$ cat config.mk
export PLATFORM = asap7
export DESIGN_NAME = tone_order_ctrl
export DESIGN_NICKNAME = d
export VERILOG_FILES = /design/src/rtl/tone_order_ctrl.sv
export SDC_FILE = /design/constraint.sdc
export NUM_CORES = 1
export LEC_CHECK = 0
export BUFFER_PORTS_ARGS = -buffer_cell BUFx4_ASAP7_75t_R
export CAP_MARGIN = 20
export CORE_MARGIN = 2
export CORE_UTILIZATION = 30
export CORNER = BC
export DETAILED_ROUTE_END_ITERATION = 12
export PLACE_DENSITY = 0.49
export SLEW_MARGIN = 20
export SYNTH_ARGS = -nofsm -noshare
export SYNTH_HDL_FRONTEND = slang
export SYNTH_SLANG_ARGS = --single-unit
$ cat constraint.sdc
# times in ps, capacitances in fF
create_clock -name clk -period 475 [get_ports clk]
set_input_delay 71.25 -clock clk [delete_from_list [all_inputs] [get_ports clk]]
set_output_delay 71.25 -clock clk [all_outputs]
set_load 2 [all_outputs]
$ cat src/rtl/tone_order_ctrl.sv
// tone_order_ctrl: walks the bit-loading table in index order and gathers
// each tone's bits from the fast/inter FIFOs. Readback port: TONE_CTRL_READBACK_EN.
module tone_order_ctrl #(
    parameter int DW        = 8,
    parameter int TABLELEN  = 64,
    parameter int CONFAW    = 8,
    parameter int CONFDW    = 8,
    parameter int CNUMW     = 8,
    parameter int MAXBITNUM = 15
) (
    input  logic                 clk,
    input  logic                 reset,
    input  logic                 we_conf_i,
    input  logic [CONFAW-1:0]    addr_i,
    input  logic [CONFDW-1:0]    conf_data_i,
`ifdef TONE_CTRL_READBACK_EN
    input  logic                 re_conf_i,
    output logic [CONFDW-1:0]    conf_rdata_o,
`endif
    input  logic                 start_i,
    output logic                 busy_o,
    output logic                 done_o,
    input  logic                 fast_empty_i,
    input  logic                 inter_empty_i,
    output logic                 fast_re_o,
    output logic                 inter_re_o,
    input  logic [DW-1:0]        fast_data_i,
    input  logic [DW-1:0]        inter_data_i,
    output logic                 tone_valid_o,
    input  logic                 tone_ready_i,
    output logic [CNUMW-1:0]     carrier_num_o,
    output logic [MAXBITNUM-1:0] bits_o,
    output logic [3:0]           bitcnt_o,
    output logic                 err_o
);

    localparam int IW = $clog2(TABLELEN);
    localparam int CW = $clog2(DW) + 1;
    localparam logic [CONFAW-1:0] A_CN   = CONFAW'(TABLELEN);
    localparam logic [CONFAW-1:0] A_USED = CONFAW'(2 * TABLELEN);
    localparam logic [CONFAW-1:0] A_FLO  = CONFAW'(2 * TABLELEN + 1);
    localparam logic [CONFAW-1:0] A_FHI  = CONFAW'(2 * TABLELEN + 2);

    typedef enum logic [2:0] {
        IDLE, LOAD, GATHER, WAIT_F, WAIT_I, EMIT, DONE
    } state_t;

    state_t r_state, w_next;

    logic [CONFDW-1:0]    r_bl_tbl [TABLELEN];
    logic [CNUMW-1:0]     r_cn_tbl [TABLELEN];
    logic [CONFDW-1:0]    r_used;
    logic [15:0]          r_fastbits;
    logic [15:0]          r_fast_rem;
    logic [IW-1:0]        r_idx;
    logic [DW-1:0]        r_fbuf, r_ibuf;
    logic [CW-1:0]        r_fcnt, r_icnt;
    logic [3:0]           r_n, r_gcnt;
    logic [MAXBITNUM-1:0] r_bits;
    logic [CNUMW-1:0]     r_carrier;
    logic                 r_busy, r_done, r_err;

    logic [IW-1:0]     w_tidx;
    logic              w_wr;
    logic [CONFDW-1:0] w_n;
    logic              w_last, w_sel_fast, w_bit;
    logic [CW-1:0]     w_sel_cnt;
    logic              w_fast_re, w_inter_re, w_take, w_bad_n, w_adv;

    assign w_tidx     = addr_i[IW-1:0];
    assign w_wr       = we_conf_i && !r_busy;
    assign w_n        = r_bl_tbl[r_idx];
    assign w_last     = (CONFDW'(r_idx) == (r_used - 1'b1));
    assign w_sel_fast = (r_fast_rem != '0);
    assign w_sel_cnt  = w_sel_fast ? r_fcnt : r_icnt;
    assign w_bit      = w_sel_fast ? r_fbuf[0] : r_ibuf[0];

    always_ff @(posedge clk) begin
        if (w_wr && addr_i < A_CN)
            r_bl_tbl[w_tidx] <= conf_data_i;
        if (w_wr && addr_i >= A_CN && addr_i < A_USED)
            r_cn_tbl[w_tidx] <= conf_data_i[CNUMW-1:0];
    end

    always_ff @(posedge clk or posedge reset) begin
        if (reset) r_state <= IDLE;
        else       r_state <= w_next;
    end

    always_comb begin
        w_next     = r_state;
        w_fast_re  = 1'b0;
        w_inter_re = 1'b0;
        w_take     = 1'b0;
        w_bad_n    = 1'b0;
        w_adv      = 1'b0;
        unique case (r_state)
            IDLE: if (start_i) w_next = (r_used == '0) ? DONE : LOAD;
            LOAD: begin
                if (w_n == '0 || w_n == 8'd1 || w_n > 8'd15) begin
                    w_bad_n = (w_n != '0);
                    w_adv   = !w_last;
                    w_next  = w_last ? DONE : LOAD;
                end else begin
                    w_next = GATHER;
                end
            end
            GATHER: begin
                if (w_sel_cnt == '0) begin
                    if (w_sel_fast && !fast_empty_i) begin
                        w_fast_re = 1'b1;
                        w_next    = WAIT_F;
                    end else if (!w_sel_fast && !inter_empty_i) begin
                        w_inter_re = 1'b1;
                        w_next     = WAIT_I;
                    end
                end else begin
                    w_take = 1'b1;
                    if (r_gcnt + 4'd1 == r_n) w_next = EMIT;
                end
            end
            WAIT_F, WAIT_I: w_next = GATHER;
            EMIT: if (tone_ready_i) begin
                w_adv  = !w_last;
                w_next = w_last ? DONE : LOAD;
            end
            DONE: w_next = IDLE;
            default: w_next = IDLE;
        endcase
    end

    always_ff @(posedge clk or posedge reset) begin
        if (reset) begin
            r_used     <= '0;
            r_fastbits <= '0;
            r_fast_rem <= '0;
            r_idx      <= '0;
            r_fbuf     <= '0;
            r_ibuf     <= '0;
            r_fcnt     <= '0;
            r_icnt     <= '0;
            r_n        <= '0;
            r_gcnt     <= '0;
            r_bits     <= '0;
            r_carrier  <= '0;
            r_busy     <= 1'b0;
            r_done     <= 1'b0;
            r_err      <= 1'b0;
        end else begin
            r_done <= (r_state == DONE);
            if (r_state == DONE)
                r_busy <= 1'b0;
            else if (r_state == IDLE && start_i)
                r_busy <= 1'b1;
            if ((we_conf_i && r_busy) || w_bad_n)
                r_err <= 1'b1;
            if (w_wr && addr_i == A_USED) r_used <= conf_data_i;
            if (w_wr && addr_i == A_FLO)  r_fastbits[7:0]  <= conf_data_i[7:0];
            if (w_wr && addr_i == A_FHI)  r_fastbits[15:8] <= conf_data_i[7:0];
            if (r_state == IDLE && start_i) begin
                r_idx      <= '0;
                r_fast_rem <= r_fastbits;
                r_fbuf     <= '0;
                r_ibuf     <= '0;
                r_fcnt     <= '0;
                r_icnt     <= '0;
            end
            if (r_state == LOAD) begin
                r_n       <= w_n[3:0];
                r_gcnt    <= '0;
                r_bits    <= '0;
                r_carrier <= r_cn_tbl[r_idx];
            end
            if (w_adv) r_idx <= r_idx + 1'b1;
            // LSB of each FIFO byte is consumed first
            if (w_take) begin
                r_bits[r_gcnt] <= w_bit;
                r_gcnt         <= r_gcnt + 4'd1;
                if (w_sel_fast) begin
                    r_fbuf     <= r_fbuf >> 1;
                    r_fcnt     <= r_fcnt - 1'b1;
                    r_fast_rem <= r_fast_rem - 16'd1;
                end else begin
                    r_ibuf <= r_ibuf >> 1;
                    r_icnt <= r_icnt - 1'b1;
                end
            end
            if (r_state == WAIT_F) begin
                r_fbuf <= fast_data_i;
                r_fcnt <= CW'(DW);
            end
            if (r_state == WAIT_I) begin
                r_ibuf <= inter_data_i;
                r_icnt <= CW'(DW);
            end
        end
    end

    assign busy_o        = r_busy;
    assign done_o        = r_done;
    assign err_o         = r_err;
    assign fast_re_o     = w_fast_re;
    assign inter_re_o    = w_inter_re;
    assign tone_valid_o  = (r_state == EMIT);
    assign carrier_num_o = tone_valid_o ? r_carrier : '0;
    assign bits_o        = tone_valid_o ? r_bits : '0;
    assign bitcnt_o      = tone_valid_o ? r_n : '0;

`ifdef TONE_CTRL_READBACK_EN
    logic [CONFDW-1:0] w_rdata;

    always_comb begin
        w_rdata = '0;
        if (addr_i < A_CN)
            w_rdata = r_bl_tbl[w_tidx];
        else if (addr_i < A_USED)
            w_rdata = CONFDW'(r_cn_tbl[w_tidx]);
        else if (addr_i == A_USED)
            w_rdata = r_used;
        else if (addr_i == A_FLO)
            w_rdata = CONFDW'(r_fastbits[7:0]);
        else if (addr_i == A_FHI)
            w_rdata = CONFDW'(r_fastbits[15:8]);
    end

    always_ff @(posedge clk or posedge reset) begin
        if (reset)          conf_rdata_o <= '0;
        else if (re_conf_i) conf_rdata_o <= w_rdata;
    end
`endif

endmodule

== Word level (Yosys, flattened, before mapping) ==
Memories as Yosys holds them, arrays and structs flattened. A register that Yosys moved wholly into a read port is not among the register bits.
Index checks and enable logic that the tools add are counted.

* Output and inout bits: 33
* Register bits after elaboration: 99
* Memories: 2
* RAM bits: 1024
* Logic and storage cells: 140

* Reduce and logical (&&, ||, !) cells: 31
* Eq/ne operators: 16
* Add/sub/neg operators: 6
* Mux-type cells: 63
* Order comparisons: 6

{| class="wikitable"
|+ Memories
! memory !! words !! bits a word !! read ports !! clocked after Yosys merged registers in !! write ports !! RTL line !! source
|-
| r_bl_tbl || 64 || 8 || 1 || 0 || 1 || 50 || <nowiki>logic [CONFDW-1:0] r_bl_tbl [TABLELEN];</nowiki>
|-
| r_cn_tbl || 64 || 8 || 1 || 1 || 1 || 51 || <nowiki>logic [CNUMW-1:0] r_cn_tbl [TABLELEN];</nowiki>
|}

{| class="wikitable"
|+ Operator list
! operator !! count
|-
| $mux 8 || 9
|-
| $mux 16 || 3
|-
| $mux 4 || 12
|-
| $mux 15 || 3
|-
| $mux 3 || 9
|-
| $eq 8x8->1 const B || 3
|-
| $mux 1 || 21
|-
| $logic_not 8->1 || 2
|-
| $reduce_bool 16->1 || 1
|-
| $sub 16x1->16 const B || 1
|-
| $bwmux 15 || 1
|-
| $pmux 3 s5 || 1
|-
| $logic_and 1x1->1 || 12
|-
| $mux 6 || 2
|-
| $eq 3x3->1 const B || 3
|-
| $eq 6x8->1 || 1
|-
| $eq 8x1->1 const B || 1
|-
| $ge 8x7->1 const B || 1
|-
| $gt 8x4->1 const B || 1
|-
| $lt 8x7->1 const B || 1
|-
| $lt 8x8->1 const B || 1
|-
| $reduce_bool 8->1 || 1
|-
| $sub 4x1->4 const B || 2
|-
| $sub 8x1->8 const B || 1
|-
| other kinds (20) || 29
|}

== Depth between registers and ports, before layout ==
Gate-level depths: netlist (run 1).

* Depth after elaboration: 7
* Depth in mapped cells: 13

== Least setup slack after synthesis (run 1) ==
Ideal clock, no wire load.

* Path type: register to output
* Start: register r_fast_rem[3]
* End: output port fast_re_o
* Required time: 403.8 ps
* Arrival: 227.6 ps
* Stages on the path, launching flop included: 7
* Slack: 176.2 ps
* Path through: DFFASRHQNx1 -> AND5x2 -> AND5x1 -> AND4x1 -> AND5x2 -> OR3x1 -> NOR2x1

* Word-level cells in the longest chain between the ends: 5
* Elaborated cells on any way between the ends: 7
* Those cells by class: 4 x mux; 3 x reduce/logical

{| class="wikitable"
|+ Ends and longest elaborated chain
! element !! RTL line !! source
|-
| from (decl) || 54 || <nowiki>logic [15:0] r_fast_rem;</nowiki>
|-
| from (signal assigned) || 162 || <nowiki>r_fast_rem <= r_fastbits;</nowiki>
|-
| from (signal assigned) || 182 || <nowiki>r_fast_rem <= r_fast_rem - 16'd1;</nowiki>
|-
| $reduce_bool 16->1 * || 74 || <nowiki>assign w_sel_fast = (r_fast_rem != '0);</nowiki>
|-
| $mux 4 or $logic_and 1x1->1 (tied branches) || 75, 110 ||
|-
| $logic_not 4->1 or $mux 1 (tied branches) || 109, 110 ||
|-
| $mux 1 * || 109 || <nowiki>if (w_sel_cnt == '0) begin</nowiki>
|-
| $mux 1 * || 97 || <nowiki>unique case (r_state)</nowiki>
|-
| to (decl) || 25 || <nowiki>output logic fast_re_o,</nowiki>
|}

Mark *: on every way between the ends. The rest lies on a longest branch, timed or not.

== Worst setup path in the final report (run 1) ==
Ends and elaborated chain as after synthesis.

==> results of run 1 <==
where the power goes:
part	switching (W)	internal, W
clock network	0.00134	0.00186
logic	0.00193	0.00170
registers	0.000176	0.00384
total	0.00345	0.00740
critical path, delay by kind of cell (launching register included):
| family | cells | cell delay [ps] |
|---|---|---|
| buf+inv | 1 | 20 |
| flops | 1 | 52 |
| simple gates | 6 | 190 |
metrics by stage:
| step | instance area (um2) | hold slack [ps] |
|---|---|---|
| after floorplan | 771 | 34.4 |
| after global placement | 763 | 35.4 |
| final | 798 | 19.7 |
| after detailed placement | 763 | 35.5 |
| after global routing | 798 | 11.3 |
| after CTS | 797 | 1.66 |
cell usage in the layout (no fill, tap or decap), types with 58 or more instances in the layout:
master,synthesis,layout
DFFHQNx1_ASAP7_75t_R,1024,1024
OA21x2_ASAP7_75t_R,772,772
NAND2x1_ASAP7_75t_R,719,719
AO21x1_ASAP7_75t_R,618,618
NOR2x1_ASAP7_75t_R,466,466
AND2x2_ASAP7_75t_R,263,263
INVx1_ASAP7_75t_R,195,194
OR3x1_ASAP7_75t_R,191,191
OA211x2_ASAP7_75t_R,140,140
DFFASRHQNx1_ASAP7_75t_R,107,107
TIEHIx1_ASAP7_75t_R,1,107
AND3x1_ASAP7_75t_R,101,101
OA222x2_ASAP7_75t_R,89,89
BUFx4_ASAP7_75t_R,0,71
BUFx3_ASAP7_75t_R,23,70
OAI21x1_ASAP7_75t_R,60,60
AOI21x1_ASAP7_75t_R,58,58
state kept, by name, summed over array words and instances, names as in the netlist, 8 cells and up:
| name | cells |
|---|---|
| r_bl_tbl | 512 |
| r_cn_tbl | 512 |
| r_fast_rem | 16 |
| r_fastbits | 16 |
| r_bits | 15 |
| r_carrier | 8 |
| r_fbuf | 8 |
| r_ibuf | 8 |
| r_used | 8 |
metal layers:
layer | global-route usage | vias up
M7 | 0 | -
M6 | 0 | 0
M5 | 0.00751 | 4
M4 | 0.0170 | 147
M3 | 0.157 | 2344
M2 | 0.203 | 30349
M1 | - | 18951
path summary, 6_finish.rpt:
kind                            cells after the start               to             from
min in group asynchronous                           2       r_bits[11]            reset
worst min-delay path                                3        r_ibuf[6]  inter_data_i[6]
worst max-delay path                                7        fast_re_o    r_fast_rem[3]
worst min register to register                      1  r_cn_tbl[38][6]  r_cn_tbl[38][6]
worst max register to register                      9         r_idx[1]         r_idx[0]
max in group asynchronous                           3    r_fastbits[3]            reset
cell families (layout without fill, tap and decap cells):
kind of cell | after synthesis | after routing | share of synthesized area
AO/OA/AOI/OAI | 1922 | 1922 | 0.271
XOR/XNOR | 10 | 10 | 0.00211
buffers and inverters | 755 | 508 | 0.0666
flip-flops | 1131 | 1131 | 0.442
other | 1 | 107 | 0.0000570
AND/OR/NAND/NOR | 1877 | 1877 | 0.218
layout make-up:
cell class	count	area [um2]
Fill cell	11173	1740
Multi-Input combinational cell	3809	377
Sequential cell	1131	339
Clock buffer	88	29.4
Timing Repair Buffer	203	20.8
Tap cell	560	16.3
Inverter	197	8.79
Tie cell	107	4.68
Clock inverter	20	2.17
==> metrics list, run 1 <==
* Count of state elements after synthesis: 1131
- Fraction of layout cells with a size suffix above 1: 0.305
- The worst hold path belongs to the class in2reg.
- Final design utilization: 0.315
- CTS built an H-tree with a depth of 2.
- Based on the critical path, the design can be clocked at up to 2380 MHz.
* Number of sinks on the clock net: 1131
- Max Root-Sink Buffers: 3
* Most frequent cell on the critical path: AND5x2_ASAP7_75t_R
* Proportion of netlist area held by the largest area contributor: 0.389
* Sequential share of the synthesized area: 0.442
- Clock skew: 12.9 ps
* 1st-pass router iterations: 4
- The die covers 2980 um2.
* Count of vias placed by the detailed router: 51795
- Buffers placed on the I/O ports in this run total 71.
- Half-perimeter wire length after detailed placement: 12.8 mm
- Top Layer Used: M6
* CP max stage cell: DFFASRHQNx1_ASAP7_75t_R
* Total core area: 2540 um2
* Endpoints failing setup: 0
* Worst-case vdd ir drop: 0.00646 V
- The die is 54.6 um wide.
- Counting tap cells, the placed design contains a total of 5972 instances.
- Routed wirelength normalized by instance count: 3.35 um
- For this run, the slowest stage of the critical path takes 52 ps.
* Final non-filler cell total: 6115
- Most used standard cells in the synthesized netlist: 1024 x DFFHQNx1_ASAP7_75t_R, 772 x OA21x2_ASAP7_75t_R, 719 x NAND2x1_ASAP7_75t_R
- Pin placement for this block handled 72 I/O pins.
- Critical path launch point type: flop
- The final number of hold-violating endpoints is 0.
- Counting distinct cell types in the post-synthesis netlist gives 51.
- The first global-routing pass estimated 29.1 mm of wire.
- Setup slack on the worst reg-to-reg path comes out at 64 ps.
- Async SR Flop Fraction: 0.0946
- Status: finished, final reports clean
* Sum of M4 wire segment lengths after detailed routing: 1.47 mm
* Setup Buffers After CTS: 0
* Vertical extent of the die: 54.6 um
* Count of hold-fix buffers inserted at cts: 31
- Source-to-sink clock delay at the later pin of the worst-skew pair: 86 ps
- Detailed routing placed a total of 9.64 mm of wire on M3.
* Post-cts repair resize count: 0
- Routability Congestion: 0.551
- CTS tree: done
* Pin count of the biggest net entering global routing: 84
- After detailed routing, the number of remaining DRC violations is 0.
- CTS placed an instance of BUFx16f_ASAP7_75t_R at the clock tree root.
- The most common cell in the synthesized netlist is DFFHQNx1_ASAP7_75t_R.
- The initial utilization of the core area, before any placement, comes to 0.302.
- Fin. max-slew vios: 0
- The via count of the first global-routing pass came to 43858.
- For the pin with the worst max-slew slack, the measured transition is 224 ps.
- The final layout contains routed wiring with a total length of 20.5 mm.
* Chain of cells forming the critical path: AND5x2, AND5x1, AND4x1, AND5x2, OR3x1, NOR2x1, BUFx4
- Critical path arrival: 348 ps
- In this run the static leakage power is 531 nW.
- Post-Place Worst Slack: 88.6 ps
- Data required time at the worst endpoint: 404 ps
- In the routed layout, each cell is associated on average with a via count of 8.47.
- Area growth, synth to finish: 4.05%
- Buffers inserted during clock tree synthesis total 58.
- For this run, the leading register cell type out of synthesis is DFFHQNx1_ASAP7_75t_R.
- Overflow left after global routing: 0
* Length of routed wiring on M2: 9.12 mm
* CP Capture Type: output pin
* Setup repair after global routing missed its margin: no
* Yosys warns: 1
- For this design the ratio of total power to cell area is 13600 nW/um2.
* Slew Limit Headroom: 0.300
- Number of standard-cell rows in the floorplan: 186
- Diodes inserted: 0
* Overall fraction of global-route tracks in use: 0.0794
- The setup path with the least slack is of type reg2out.
* Power Total: 0.0108 W
- Maximum net fanout on the critical path: 6
- Max-cap violations in this run came to 0.
- Final setup TNS: 0 ps
- The routed design could run at a clock period as short as 420 ps.
* Clock slew at the register clock pins of the worst setup and hold paths: 16 ps
- Mean post-synth cell area: 0.135 um2
- After the first detailed-routing iteration, the DRC count stood at 1002.
- Dividing the final minimum period by the clock period gives 0.884.
- The biggest area contributor in the post-synthesis netlist is DFFHQNx1_ASAP7_75t_R.
- Ranked by total cell area, the synthesized netlist is headed by DFFHQNx1_ASAP7_75t_R 39%, OA21x2_ASAP7_75t_R 10%, NAND2x1_ASAP7_75t_R 8.2%.
* Netlist area before placement: 767 um2
* Antenna Nets Post-Route: 0
* Layout net count: 5546
* Number of standard cells after synthesis: 5696
* Setup slack after layout: 55.3 ps
Power figures use the tool's default switching activity.
==> inputs of run 2 (changes only) <==
Settings changed: BUFFER_PORTS_ARGS -buffer_cell BUFx4_ASAP7_75t_R to unset, DONT_BUFFER_PORTS set to 1.
==> run 2 against run 1 <==
Clock skew down 0.18 ps. Clock-buffer cell count is 1 lower. Flip-flop and latch count did not move. Largest power group unchanged. Wire length shrank 0.37%. Non-clock buffer count is 58 lower. The run now ends with slew limit unresolved. Total power is 2.0% higher. Critical endpoint is now err_o.
==> metrics list, run 2 (synthesis gave the netlist of run 1 again) <==
* Status: finished with violations (was finished, final reports clean)
* Violations in the final reports: slew limit
- The detailed-placement wirelength estimate came to 12.1 mm (was 12.8 mm).
* Routed wirelength normalized by instance count: 3.36 um (was 3.35 um)
- The classification of the worst-slack hold path is in2reg (unchanged).
* Transition time at the pin with the least slew margin: 399 ps (was 224 ps)
- Count of vias placed by the detailed router: 51509 (was 51795)
* Violation count after the first detailed-routing iteration: 1117 (was 1002)
* Number of vias per cell: 8.50 (was 8.47)
- The highest net fanout along the worst path came to 57 (was 6).
- The remaining max-slew budget at the tightest pin was -0.245 (was 0.300).
- Total core area: 2540 um2 (unchanged)
* Final hold slack: 11.5 ps (was 19.7 ps)
- The total clock sinks is 1131 (unchanged).
* Global route hottest layer: M2 (unchanged)
- Setup repair after global routing missed its margin: no (unchanged)
* Biggest regs: r_bl_tbl x512, r_cn_tbl x512 (unchanged)
* Clock slew at the register clock pins of the worst setup and hold paths: 19 ps (was 16 ps)
- CP Capture Type: flop (was output pin)
- Pin count of the biggest net entering global routing: 132 (was 84)
- Final setup TNS: 0 ps (unchanged)
- The number of cell rows came to 186 (unchanged).
- The final setup skew came to 12.7 ps (was 12.9 ps).
- Data required time at the worst endpoint: 541 ps (was 404 ps)
- M4 Track Usage GR: 0.0178 (was 0.0170)
- Leakage power summed over all cells: 529 nW (was 531 nW)
- Num ports: 72 (unchanged)
- The total design power came to 0.0111 W (was 0.0108 W).
- The final design instance area without fill came to 796 um2 (was 798 um2).
* 1st-pass router iterations: 4 (unchanged)
- The clock network fraction of design power was 0.308 (was 0.296).
- The number of maximum-capacitance violations came to 0 (unchanged).
* Vertical extent of the die: 54.6 um (unchanged)
* Post-route DRC: 0 (unchanged)
- Fin. max-slew vios: 93 (was 0)
- The H-tree level count came to 2 (unchanged).
- Final non-filler cell total: 6061 (was 6115)
- The cell count after placement was 5871 (was 5972).
- Number of fill cells in the layout: 11091 (was 11173)
- Worst-case vdd ir drop: 0.0101 V (was 0.00646 V)
- Crit Path Class: reg2reg (was reg2out)
* Most frequent cells in the layout: 1024 x DFFHQNx1_ASAP7_75t_R, 772 x OA21x2_ASAP7_75t_R, 719 x NAND2x1_ASAP7_75t_R (unchanged)
- Die boundary width: 54.6 um (unchanged)
- The minimum clock period after layout came to 412 ps (was 420 ps).
- Total routed wirelength: 20.4 mm (was 20.5 mm)
* Global routing M2 resource utilization: 0.205 (was 0.203)
- Area enclosed by the die boundary: 2980 um2 (unchanged)
- Peak Freq: 2430 MHz (was 2380 MHz)
- Most common library cell in the layout ignoring fill and taps: DFFHQNx1_ASAP7_75t_R (unchanged)
- The via count of the first global-routing pass came to 43015 (was 43858).
* Critical path launch point type: flop (unchanged)
- Net switching component of the power: 0.00350 W (was 0.00345 W)
- The final period utilization is 0.868 (was 0.884).
- The initial core utilization is 0.302 (unchanged).
- Combinational power share: 0.330 (was 0.335)
- The multi-input combinational cell area is 377 um2 (unchanged).
- Cell Int Power: 0.00756 W (was 0.00740 W)
- Post-cts repair resize count: 0 (unchanged)
* Critical path arrival: 478 ps (was 348 ps)
* Power density over the cells: 13900 nW/um2 (was 13600 nW/um2)
- Placement-stage cell area: 754 um2 (was 763 um2)
- The M3 usage was 0.151 (was 0.157).
- Sequential group share of total power: 0.362 (was 0.370)
- Antenna Nets Post-Route: 0 (unchanged)
- CTS tree: done (unchanged)
- The count of input and output buffers was 0 (was 71).
* Area taken by flip-flops and latches: 339 um2 (unchanged)
- Overflow left after global routing: 0 (unchanged)
- The final-stage net count is 5489 (was 5546).
- The antenna diode count is 0 (unchanged).
* Final Hold Viols: 0 (unchanged)
- Endpoints failing setup: 0 (unchanged)
* Fraction of layout cells with a size suffix above 1: 0.299 (was 0.305)
- The clock insertion delay at the later pin of the skew report was 86 ps (about the same).
- Max Root-Sink Buffers: 3 (unchanged)
* Cts bufs inserted: 59 (was 58)
- The fraction of power spent switching nets came to 0.316 (was 0.318).
- The layout-stage area growth over the synthesis result came to 3.78% (was 4.05%).
- Wire length of the first global-routing pass: 28.8 mm (was 29.1 mm)
- Routability Congestion: 0.557 (was 0.551)
- The root buffer cell was BUFx16f_ASAP7_75t_R (unchanged).
- The global routing usage summed across all routing layers is 0.0788 (was 0.0794).
==> run 2: cell types whose count changed in the layout (fill, tap and decap cells not counted), moves of 3 or more <==
cell / before / now
INVx2_ASAP7_75t_R: 6 / 3
BUFx4_ASAP7_75t_R: 71 / 1
INVx3_ASAP7_75t_R: 9 / 12
BUFx2_ASAP7_75t_R: 38 / 78
INVx5_ASAP7_75t_R: 3 / 8
BUFx24_ASAP7_75t_R: 53 / 64
BUFx16f_ASAP7_75t_R: 9 / 14
BUFx12_ASAP7_75t_R: 11 / 5
BUFx3_ASAP7_75t_R: 70 / 36
INVx1_ASAP7_75t_R: 194 / 191
BUFx4f_ASAP7_75t_R: 10 / 7
==> run 2: power groups by stage <==
stage                     combinational, W  sequential [W]  clock [W]
final                              0.00365         0.00401    0.00341
after global routing               0.00379         0.00401    0.00355
after CTS                          0.00360         0.00401    0.00345
after global placement             0.00352         0.00414          0
after detailed placement           0.00354         0.00414          0
after floorplan                    0.00308         0.00409          0
==> run 2: stage by stage <==
stage	worst slack (ps)	utilization
global route	53.8	0.314
global placement	86.1	0.297
floorplan	176	-
CTS	53.1	0.313
finish	62.8	0.314
detailed placement	83.9	0.297
==> run 2: final timing paths <==
| check | from | end | slack, ps | depth (start not counted) |
|---|---|---|---|---|
| worst max-delay path | r_idx[1] | err_o | 63 | 10 |
| worst min-delay path | conf_data_i[6] | r_bl_tbl[14][6] | 12 | 2 |
| worst max register to register | r_idx[1] | err_o | 63 | 10 |
| worst min register to register | r_cn_tbl[50][4] | r_cn_tbl[50][4] | 36 | 1 |
| max in group asynchronous | reset | r_idx[1] | 323 | 4 |
| min in group asynchronous | reset | r_bits[3] | 20 | 3 |
==> run 2: layout make-up <==
class / instances / share of cell area
Sequential cell: 1131 / 0.426
Clock inverter: 25 / 0.00374
Inverter: 197 / 0.0110
Clock buffer: 87 / 0.0394
Multi-Input combinational cell: 3809 / 0.473
Tap cell: 560 / 0.0205
Timing Repair Buffer: 145 / 0.0201
Tie cell: 107 / 0.00588
==> run 2: worst max-delay path, stage by stage (launching register included) <==
cell and delay [ps]:
DFFASRHQNx1_ASAP7_75t_R 69, BUFx6f_ASAP7_75t_R 29, OA211x2_ASAP7_75t_R 52, OR4x1_ASAP7_75t_R 25, OA211x2_ASAP7_75t_R 29, OAI21x1_ASAP7_75t_R 15
AND5x1_ASAP7_75t_R 32, AO22x2_ASAP7_75t_R 32, AND2x2_ASAP7_75t_R 22, AO221x1_ASAP7_75t_R 18, BUFx2_ASAP7_75t_R 13
==> run 2: metal layers <==
| layer | vias to the layer above | part of all wire | wire (um) |
|---|---|---|---|
| M1 | 18841 | - | - |
| M2 | 30098 | 0.45 | 9250 |
| M3 | 2402 | 0.46 | 9310 |
| M4 | 166 | 0.076 | 1550 |
| M5 | 2 | 0.013 | 256 |
| M6 | 0 | 0.00064 | 13 |
| M7 | - | 0 | 0 |
==> run 2: repair_timing <==
item | CTS | global route
endpoints found under the hold margin | 166 | 22
hold buffers | 67 | 4
setup buffers | 0 | 0
==> inputs of run 3 (changes only) <==
Settings changed: CORE_ASPECT_RATIO set to 1.5.
==> run 3 against run 2 <==
Highest routed layer is now M5. Utilization fell by 0.20 points. The run now ends clean. First-iteration DRC count is 0.81% lower. Flip-flop and latch count unchanged. Cell area fell by 0.61%. Die area is 0.28% higher. Critical path type unchanged. Total power shrank 2.1%. Register-to-register slack hardly changed. Combinational power about the same. Cell count hardly changed. Sequential power about the same. Clock power shrank 7.0%. Wire length is 2.8% higher.
==> metrics list, run 3 (synthesis gave the netlist of run 1 again) <==
* Number of cells on the worst hold path: 2 (unchanged)
- The share of post-route cells with drive strength above 1 came to 0.298 (was 0.299).
* Placement-stage cell area: 754 um2 (about the same)
- Max Root-Sink Buffers: 3 (unchanged)
- The kind of critical path is reg2reg (unchanged).
* Maximum net fanout on the critical path: 68 (was 57)
- The transition time at the pin with the least slew margin was 295 ps (was 399 ps).
- The antenna diode count is 0 (unchanged).
- Clock skew: 9.52 ps (was 12.7 ps)
* Maximum Capacitance Violations: 0 (unchanged)
- Chain of cells forming the critical path: BUFx6f, OR2x2, OAI21x1, AO222x2, AO32x1, AOI22x1, AND5x1, AO22x2, AND2x2, AO221x1, BUFx2 (was BUFx6f, OA211x2, OR4x1, OA211x2, OAI21x1, AND5x1, AO22x2, AND2x2, AO221x1, BUFx2)
* Cts bufs inserted: 56 (was 59)
* Area taken by flip-flops and latches: 339 um2 (unchanged)
* Most common library cell in the layout ignoring fill and taps: DFFHQNx1_ASAP7_75t_R (unchanged)
* Final min period: 413 ps (was 412 ps)
- Routability Congestion: 0.570 (was 0.557)
- Clock slew at the register clock pins of the worst setup and hold paths: 17 ps (was 19 ps)
* Most frequent cells in the layout: 1024 x DFFHQNx1_ASAP7_75t_R, 772 x OA21x2_ASAP7_75t_R, 719 x NAND2x1_ASAP7_75t_R (unchanged)
- The post-detailed-route wirelength per cell came to 3.46 um (was 3.36 um).
- The top cell family by delay on the critical path is compound AO/OA/AOI/OAI gates (unchanged).
- The most heavily used metal layer in global routing is M3 (was M2).
- Buffer and inverter count on the worst path: 2 (unchanged)
* Number of fill cells in the layout: 11183 (was 11091)
- The largest net degree at the start of global routing is 132 (unchanged).
* Count of vias placed by the detailed router: 51016 (was 51509)
- Hold Path End: r_bl_tbl[22][5] (was r_bl_tbl[14][6])
- Number of cells traversed by the worst register-to-register path: 11 (was 10)
* Overflow left after global routing: 0 (unchanged)
- The H-tree level count was 2 (unchanged).
- Leakage power summed over all cells: 524 nW (was 529 nW)
- CP Capture Type: flop (unchanged)
- Die boundary width: 45.3 um (was 54.6 um)
- The launch instance of the worst register-to-register path is r_idx[1] (unchanged).
- Worst Min Path Start: conf_data_i[5] (was conf_data_i[6])
- Total routed wirelength: 21.0 mm (was 20.4 mm)
- Vertical extent of the die: 65.9 um (was 54.6 um)
- The via count of the first global-routing pass came to 44001 (was 43015).
- The total core area came to 2540 um2 (about the same).
- The number of antenna-violating nets in the routed design was 0 (unchanged).
- Violation count after the first detailed-routing iteration: 1108 (was 1117)
* Num ports: 72 (unchanged)
- Largest stage delay on the critical path: 64 ps (was 69 ps)
- The multi-input combinational cell area came to 377 um2 (unchanged).
- Post-layout instance area: 791 um2 (was 796 um2)
- Period utilisation layout: 0.870 (was 0.868)
- The M4 usage was 0.0116 (was 0.0178).
- Peak Freq: 2420 MHz (was 2430 MHz)
- Power density over the cells: 13700 nW/um2 (was 13900 nW/um2)
- Layout net count: 5489 (unchanged)
- The initial core utilization was 0.302 (about the same).
* Status: finished, final reports clean (was finished with violations)
* Worst-case register-to-register setup slack: 62 ps (was 63 ps)
- Port buffer count: 0 (unchanged)
* Number of vias per cell: 8.41 (was 8.50)
- Area enclosed by the die boundary: 2980 um2 (about the same)
* 1st-pass router iterations: 4 (unchanged)
* Data required time at the worst endpoint: 540 ps (was 541 ps)
- Post-route DRC: 0 (unchanged)
- The classification of the worst-slack hold path is in2reg (unchanged).
- Setup slack after layout: 61.7 ps (was 62.8 ps)
- Final setup TNS: 0 ps (unchanged)
* Half-perimeter wire length after detailed placement: 12.8 mm (was 12.1 mm)
* Source-to-sink clock delay at the later pin of the worst-skew pair: 82 ps (was 86 ps)
- Root buffer cell: BUFx16f_ASAP7_75t_R (unchanged)
- The global routing usage summed across all routing layers came to 0.0809 (was 0.0788).
- Slew Limit Headroom: 0.0771 (was -0.245)
* CTS tree: done (unchanged)
* Post-Place Worst Slack: 84.8 ps (was 83.9 ps)
- Number of sinks on the clock net: 1131 (unchanged)
* Count of hold-fix buffers inserted at cts: 63 (was 67)
- Grt M3 use: 0.189 (was 0.151)
- The layout-stage area growth over the synthesis result came to 3.15% (was 3.78%).
- The final number of setup-violating endpoints is 0 (unchanged).
- Worst-case vdd ir drop: 0.00530 V (was 0.0101 V)
- Biggest regs: r_bl_tbl x512, r_cn_tbl x512 (unchanged).
- Wire length of the first global-routing pass: 29.5 mm (was 28.8 mm)
- Setup repair after global routing missed its margin: no (unchanged)
- The number of cell rows is 228 (was 186).
- The number of cells upsized or downsized after cts was 0 (unchanged).
- The nature of the critical path startpoint is a flop (unchanged).
- CP max stage cell: DFFASRHQNx1_ASAP7_75t_R (unchanged)
- The critical path arrival is 478 ps (about the same).
* Fin. max-slew vios: 0 (was 93)
- The M2 usage is 0.172 (was 0.205).
- The total setup buffers inserted after CTS was 0 (unchanged).
* Final Hold Viols: 0 (unchanged)
- Endpoint of the lowest-slack register-to-register path: err_o (unchanged)
## run 3: changes by cell type in the layout (fill, tap and decap cells not counted), moves of 2 or more
cell                      delta
BUFx12_ASAP7_75t_R           +4
BUFx16f_ASAP7_75t_R          -4
BUFx2_ASAP7_75t_R            -5
BUFx24_ASAP7_75t_R          -10
BUFx3_ASAP7_75t_R           +22
BUFx4f_ASAP7_75t_R           +5
BUFx6f_ASAP7_75t_R           -7
CKINVDCx16_ASAP7_75t_R       -2
CKINVDCx5p33_ASAP7_75t_R     +2
INVx3_ASAP7_75t_R            -3
INVx5_ASAP7_75t_R            -6
INVx8_ASAP7_75t_R            -2
## run 3: stage by stage
stage	util	power, W	instances	hold slack, ps
finish	0.312	0.0108	6064	9.12
global route	0.312	0.0111	6064	0.355
CTS	0.311	0.0109	6057	0.0578
detailed placement	0.297	0.00772	5893	35.8
global placement	0.297	0.00772	5893	35.3
floorplan	-	0.00718	5802	34.4
## run 3: power by group
part / switching (W) / internal (W) / leakage [nW] / total, W
logic: 0.00195 / 0.00170 / 352 / 0.00365
registers: 0.000177 / 0.00384 / 141 / 0.00401
clock network: 0.00133 / 0.00184 / 30.6 / 0.00317
total: 0.00345 / 0.00738 / 524 / 0.0108
## run 3: per-layer routing
metal | routed length (um) | share of wire | up-vias
M1 | - | - | 18833
M2 | 7800 | 0.37 | 29862
M3 | 11500 | 0.55 | 2066
M4 | 1140 | 0.054 | 255
M5 | 470 | 0.022 | 0
M6 | 0 | 0 | 0
M7 | 0 | 0 | -
## run 3: final cells by class
cell class              count  share of cell area
clock inverters            13             0.00194
tie cells                 107             0.00592
inverters                 197              0.0111
well taps                 571              0.0211
repair buffers            148              0.0181
clock buffers              88              0.0371
multi-input cells        3809               0.476
flip-flops and latches   1131               0.429
## run 3: worst max-delay path by stage
stage                              from     endpoint  cells after the start
after global placement         r_idx[0]     r_idx[1]                     10
after CTS                 r_fast_rem[3]    fast_re_o                      6
after global routing         r_state[1]  bitcnt_o[0]                      5
final                          r_idx[1]        err_o                     11
after floorplan           r_fast_rem[3]    fast_re_o                      6
after detailed placement       r_idx[0]     r_idx[1]                     10
